## src/rtl/csr_sched.sv

```systemverilog
// csr_sched: sequences pipeline CSR read-modify-write accesses and trap entry writes onto a single-port CSR file.
// Optional CSR_SCHED_VECTORED_EN selects vectored trap handler addressing from mtvec mode bits.
module csr_sched #(
    parameter int WORD_W = 32
) (
    input  logic              clk,
    input  logic              rst,
    input  logic              core_req,
    input  logic [1:0]        core_op,
    input  logic [11:0]       core_addr,
    input  logic [WORD_W-1:0] core_wdata,
    output logic              core_ready,
    output logic [WORD_W-1:0] core_rdata,
    output logic              core_illegal,
    input  logic              trap_req,
    input  logic [WORD_W-1:0] trap_pc,
    input  logic [WORD_W-1:0] trap_cause,
    input  logic [WORD_W-1:0] trap_tval,
    output logic              trap_done,
    output logic [WORD_W-1:0] trap_vector,
    output logic              csr_write,
    output logic [11:0]       csr_waddr,
    output logic [WORD_W-1:0] csr_wdata,
    output logic [11:0]       csr_raddr,
    input  logic [WORD_W-1:0] csr_rdata
);
    typedef enum logic [2:0] {IDLE, CORE_RD, CORE_WR, T_EPC, T_CAUSE, T_TVAL, T_VEC} state_t;
    state_t state;
    logic [1:0] op;
    logic [11:0] addr;
    logic [WORD_W-1:0] wdata, new_val, base;
    logic wr_en, ro_addr;
    always_comb begin
        new_val = op == 2'b01 ? wdata : op == 2'b10 ? csr_rdata | wdata : csr_rdata & ~wdata;
        wr_en = op == 2'b01 || wdata != '0;
        ro_addr = addr[11:10] == 2'b11;
        base = {csr_rdata[WORD_W-1:2], 2'b00};
    end
`ifdef CSR_SCHED_VECTORED_EN
    always_comb
        trap_vector = state != T_VEC ? '0 :
                      (csr_rdata[1:0] == 2'b01 && trap_cause[WORD_W-1]) ? base + {trap_cause[WORD_W-3:0], 2'b00} : base;
`else
    logic unused_mode;
    assign unused_mode = ^csr_rdata[1:0];
    always_comb trap_vector = state == T_VEC ? base : '0;
`endif
    // Outputs are registered for the state being entered, so every cycle starts from all-zero defaults.
    always_ff @(posedge clk) begin
        if (rst) begin
            state <= IDLE;
            op <= '0;
            addr <= '0;
            wdata <= '0;
            core_ready <= 1'b0;
            core_rdata <= '0;
            core_illegal <= 1'b0;
            trap_done <= 1'b0;
            csr_write <= 1'b0;
            csr_waddr <= '0;
            csr_wdata <= '0;
            csr_raddr <= '0;
        end else begin
            core_ready <= 1'b0;
            core_rdata <= '0;
            core_illegal <= 1'b0;
            trap_done <= 1'b0;
            csr_write <= 1'b0;
            csr_waddr <= '0;
            csr_wdata <= '0;
            csr_raddr <= '0;
            case (state)
                IDLE: begin
                    if (trap_req) begin
                        state <= T_EPC;
                        csr_write <= 1'b1;
                        csr_waddr <= 12'h341;
                        csr_wdata <= trap_pc;
                    end else if (core_req && core_op != 2'b00) begin
                        state <= CORE_RD;
                        op <= core_op;
                        addr <= core_addr;
                        wdata <= core_wdata;
                        csr_raddr <= core_addr;
                    end
                end
                CORE_RD: begin
                    state <= CORE_WR;
                    core_ready <= 1'b1;
                    core_rdata <= csr_rdata;
                    core_illegal <= wr_en && ro_addr;
                    csr_write <= wr_en && !ro_addr;
                    csr_waddr <= wr_en && !ro_addr ? addr : '0;
                    csr_wdata <= wr_en && !ro_addr ? new_val : '0;
                end
                T_EPC: begin
                    state <= T_CAUSE;
                    csr_write <= 1'b1;
                    csr_waddr <= 12'h342;
                    csr_wdata <= trap_cause;
                end
                T_CAUSE: begin
                    state <= T_TVAL;
                    csr_write <= 1'b1;
                    csr_waddr <= 12'h343;
                    csr_wdata <= trap_tval;
                end
                T_TVAL: begin
                    state <= T_VEC;
                    csr_raddr <= 12'h305;
                    trap_done <= 1'b1;
                end
                default: state <= IDLE;
            endcase
        end
    end
endmodule
```

## config.mk

```make
export PLATFORM = asap7
export DESIGN_NAME = csr_sched
export DESIGN_NICKNAME = d
export VERILOG_FILES = /design/src/rtl/csr_sched.sv
export SDC_FILE = /design/constraint.sdc
export NUM_CORES = 1
export LEC_CHECK = 0
export BUFFER_PORTS_ARGS = -buffer_cell BUFx2_ASAP7_75t_R
export CAP_MARGIN = 20
export CORE_MARGIN = 1
export CORE_UTILIZATION = 45
export CORNER = TC
export DETAILED_ROUTE_END_ITERATION = 10
export HOLD_SLACK_MARGIN = 8.0
export PLACE_DENSITY = 0.86
export SETUP_SLACK_MARGIN = 15.0
export SLEW_MARGIN = 40
export SYNTH_ARGS = -nofsm -noshare
export SYNTH_HDL_FRONTEND = slang
export SYNTH_SLANG_ARGS = --single-unit
```

## constraint.sdc

```tcl
# times in ps, capacitances in fF
create_clock -name clk -period 460 [get_ports clk]
set_input_delay 46 -clock clk [delete_from_list [all_inputs] [get_ports clk]]
set_output_delay 46 -clock clk [all_outputs]
set_load 1 [all_outputs]
```

==> metrics list <==
- Clock skew on the completed layout was measured at 7.54 ps.
- Class of the most critical setup path: flip-flop to primary output
- Along the worst path, the maximum fanout reaches 16.
- Clock insertion delay at the later pin of the skew report: 85 ps
- Along the worst hold path, the cell count comes to 3.
- Port buffer count: 299
- Seq/Total Area, Yosys: 41.8%
* Number of resized instances in the post-cts repair step: 0
- Required time at the worst-slack endpoint: 414 ps
- M4 usage: 5.30%
- The root buffer cell chosen for the clock tree is BUFx4.
* Prevailing post-synth register cell: DFFHQNx1
* TritonCTS clock tree: built
- For this configuration, the core starts out at a cell density of 45.8%.
- The first global-routing pass estimated 4310 um of wire.
- Setup Viol. Count Final: 0
- Routed via count divided by cell count: 6.68
* Grt ovf: 0
- CTS saw 141 sinks.
- For this run, the top clock speed supported by timing is 2.38 GHz.
- Static leakage: 0.132 uW
- FF-to-FF Start: state[0]$_SDFFE_PP0P_
- For the pin with the worst max-slew slack, the measured transition is 156 ps.
- Reg2Reg Capture Point: csr_wdata[0]$_SDFF_PP0_
* Share of synthesized registers carrying an async set or reset: 0%
* Slowest cell on the critical path: AND3x1
* Half-perimeter wire length after detailed placement: 1960 um
- Hold Crit Endpoint: wdata[29]$_SDFFE_PP0P_
* Height of the die: 16.8 um
- Average cell area after synthesis: 0.125 sq um
- For the worst flop-to-flop path, the logic depth is 4.
* Remaining DRCs: 0
* Routing usage on M3: 24.6%
* Worst Hold Launch: core_wdata[29]
* First-iteration detailed-routing DRC count: 204
- Busiest grt layer: M3
* # Max-Cap Violations: 0
* Global placer's final weighted congestion: 0.556
- Number of buffers added to fix hold violations after cts: 151
- After layout, the minimum clock period comes to 421 ps.
- The first detailed-routing pass ran for 4 iterations.
- Relative slew margins: 51.3%
- The total count of hold-check failures in the final report came to 0.
- In this run the register-to-register setup slack is 96 ps.
* Total Nets Final: 1415
- CTS clock-pin slew for the worst setup and hold paths: 16 ps
- Total GRT Usage: 12.0%
- TritonCTS created 17 clock buffers.
* Share of the clock period used by the worst path: 91.5%
- After routing, the total negative slack on setup checks comes to 0 ps.
- The path class of the tightest hold or removal check is primary input to flip-flop.
- Maximum ir drop on the vdd rail: 3.07 mV
* Overall die area: 282 sq um
- For the worst setup path, the data arrival time is 375 ps.
- Category of the worst setup path capture point: primary output
- Status: finished, final reports clean
- From synthesis to final layout, the design area changed by 41.9%.
- The worst setup path is launched from a flip-flop.
* Detail Route Antenna Nets: 0
- The mapped netlist covers 98.3 sq um.
- Maximum number of pins on one net before global-route repair: 64
* Antenna Diode Count: 0
- Post-CTS setup buffer count: 0
- Setup repair after global routing left no endpoint under its margin.
- After detailed routing, the average wire length per cell comes to 2.15 um.
- Counting distinct cell types in the post-synthesis netlist gives 25.
* Yosys Warn Count: 1
* Total of flip-flops plus latches after synthesis: 141
- Horizontal die dimension: 16.8 um
* Routed Wire Length: 2920 um
- Max-slew violation count: 0
- In this run the core area contains 54 standard-cell rows.
- Largest stage delay on the critical path: 75 ps
* Share of cells above drive strength 1: 54.7%
- Global routing consumed, on the M2 layer, 24.2% of the routing resources.
* Gate count of the mapped netlist: 787
- For this block, the via count after detailed routing is 9074.
- Vias in the first global route: 8614
- The H-tree was split into 4 levels.
* Series of cell instances along the critical path: INVx1, AND3x1, BUFx3, AND2x2, BUFx2
- Measured on the finished design, the core utilization comes to 64.9%.
* Std-Cell Core Area: 215 sq um
* IO Count: 302
* Pwr/cell area: 7020 nW/um^2
* Clock buffer depth: 2
state kept, by name, indices dropped and copies added, names as in the netlist:
signal and flops:
state 3, core_rdata 32, core_ready 1, wdata 32
addr 12, trap_done 1, op 2, csr_wdata 32
csr_write 1, csr_waddr 12, core_illegal 1, csr_raddr 12
per-layer routing:
layer	routed length, um	vias to the layer above
M7	0	-
M6	0	0
M5	167	0
M4	404	189
M3	1390	784
M2	955	4605
M1	-	3496
logic make-up (layout without fill, tap and decap cells):
group / Yosys count / in the layout / synth area share, %
AOI/OAI and AO/OA: 192 / 192 / 23.0
xor gates and xnor gates: 32 / 32 / 5.22
buffers and inverters: 227 / 689 / 12.2
DFF: 141 / 141 / 41.8
other: 1 / 2 / 0.0445
and+or+nand+nor: 194 / 194 / 17.8
through the flow:
stage	total power, uW	setup WS [ps]	instances	hold WS, ps	instance area, sq um
global placement	596	110	1144	53.7	120
global route	1000	28.4	1358	8.44	140
CTS	975	43.5	1334	9.24	137
detailed placement	603	113	1151	53.8	121
floorplan	545	188	788	47.9	98.4
finish	980	39.2	1358	12.4	140
critical path, delay by kind of cell (launching register included):
family	cells	cell delay [ps]
buffers and inverters	3	106
flip-flops	1	75
AND/OR/NAND/NOR	2	104
cell type report:
type / count / area (sq um)
Timing Repair Buffer: 492 / 37.3
Clock inverter: 10 / 1.14
Inverter: 165 / 7.22
Sequential cell: 141 / 41.1
Clock buffer: 22 / 4.27
Multi-Input combinational cell: 418 / 45.2
Tie cell: 2 / 0.0875
Fill cell: 940 / 75.4
Tap cell: 108 / 3.15
power breakdown:
part           switching (uW)  leakage, uW  internal (uW)  total [uW]
combinational            84.4       0.0928            120         205
clock                     158      0.00744            202         360
sequential               17.9       0.0313            398         416
Yosys cell counts, types with 4 or more instances:
| cell | count | area share, % |
|---|---|---|
| INVx1 | 165 | 7.3 |
| DFFHQNx1 | 141 | 42 |
| AND2x2 | 69 | 6.1 |
| BUFx2 | 58 | 4.3 |
| NAND2x1 | 47 | 4.2 |
| OA211x2 | 46 | 5.5 |
| NOR2x1 | 41 | 3.6 |
| AO21x1 | 39 | 3.5 |
| AO32x1 | 36 | 4.3 |
| AO22x1 | 33 | 4.4 |
| XOR2x2 | 32 | 5.2 |
| AO221x1 | 31 | 4.6 |
| AND3x1 | 13 | 1.2 |
| AND4x1 | 8 | 0.83 |
| OR2x2 | 7 | 0.62 |
| AND5x1 | 4 | 0.47 |
| OA21x2 | 4 | 0.42 |
how the worst max path moves through the flow:
stage	start	end	cells after the start
after detailed placement	state[0]$_SDFFE_PP0P_	csr_wdata[5]$_SDFF_PP0_	4
after global placement	wdata[28]$_SDFFE_PP0P_	csr_wdata[1]$_SDFF_PP0_	5
after CTS	state[2]$_SDFFE_PP0P_	trap_vector[7]	5
after global routing	state[2]$_SDFFE_PP0P_	trap_vector[9]	5
final	state[2]$_SDFFE_PP0P_	trap_vector[7]	5
after floorplan	wdata[25]$_SDFFE_PP0P_	csr_wdata[21]$_SDFF_PP0_	7
layout by cell type (no fill, tap or decap), types with 3 or more instances in the layout:
master,count
NOR2x1,41
OA21x2,4
AO22x1,33
XOR2x2,32
OA211x2,46
AND3x1,13
BUFx2,472
AO32x1,36
OAI21x1,3
AO221x1,31
BUFx10,17
BUFx6f,9
AND2x2,69
NAND2x1,47
BUFx3,10
AND5x1,4
INVx1,165
AO21x1,39
INVx5,4
AND4x1,8
OR2x2,7
DFFHQNx1,140
INVx3,4
(Power assumes the default switching activity.)
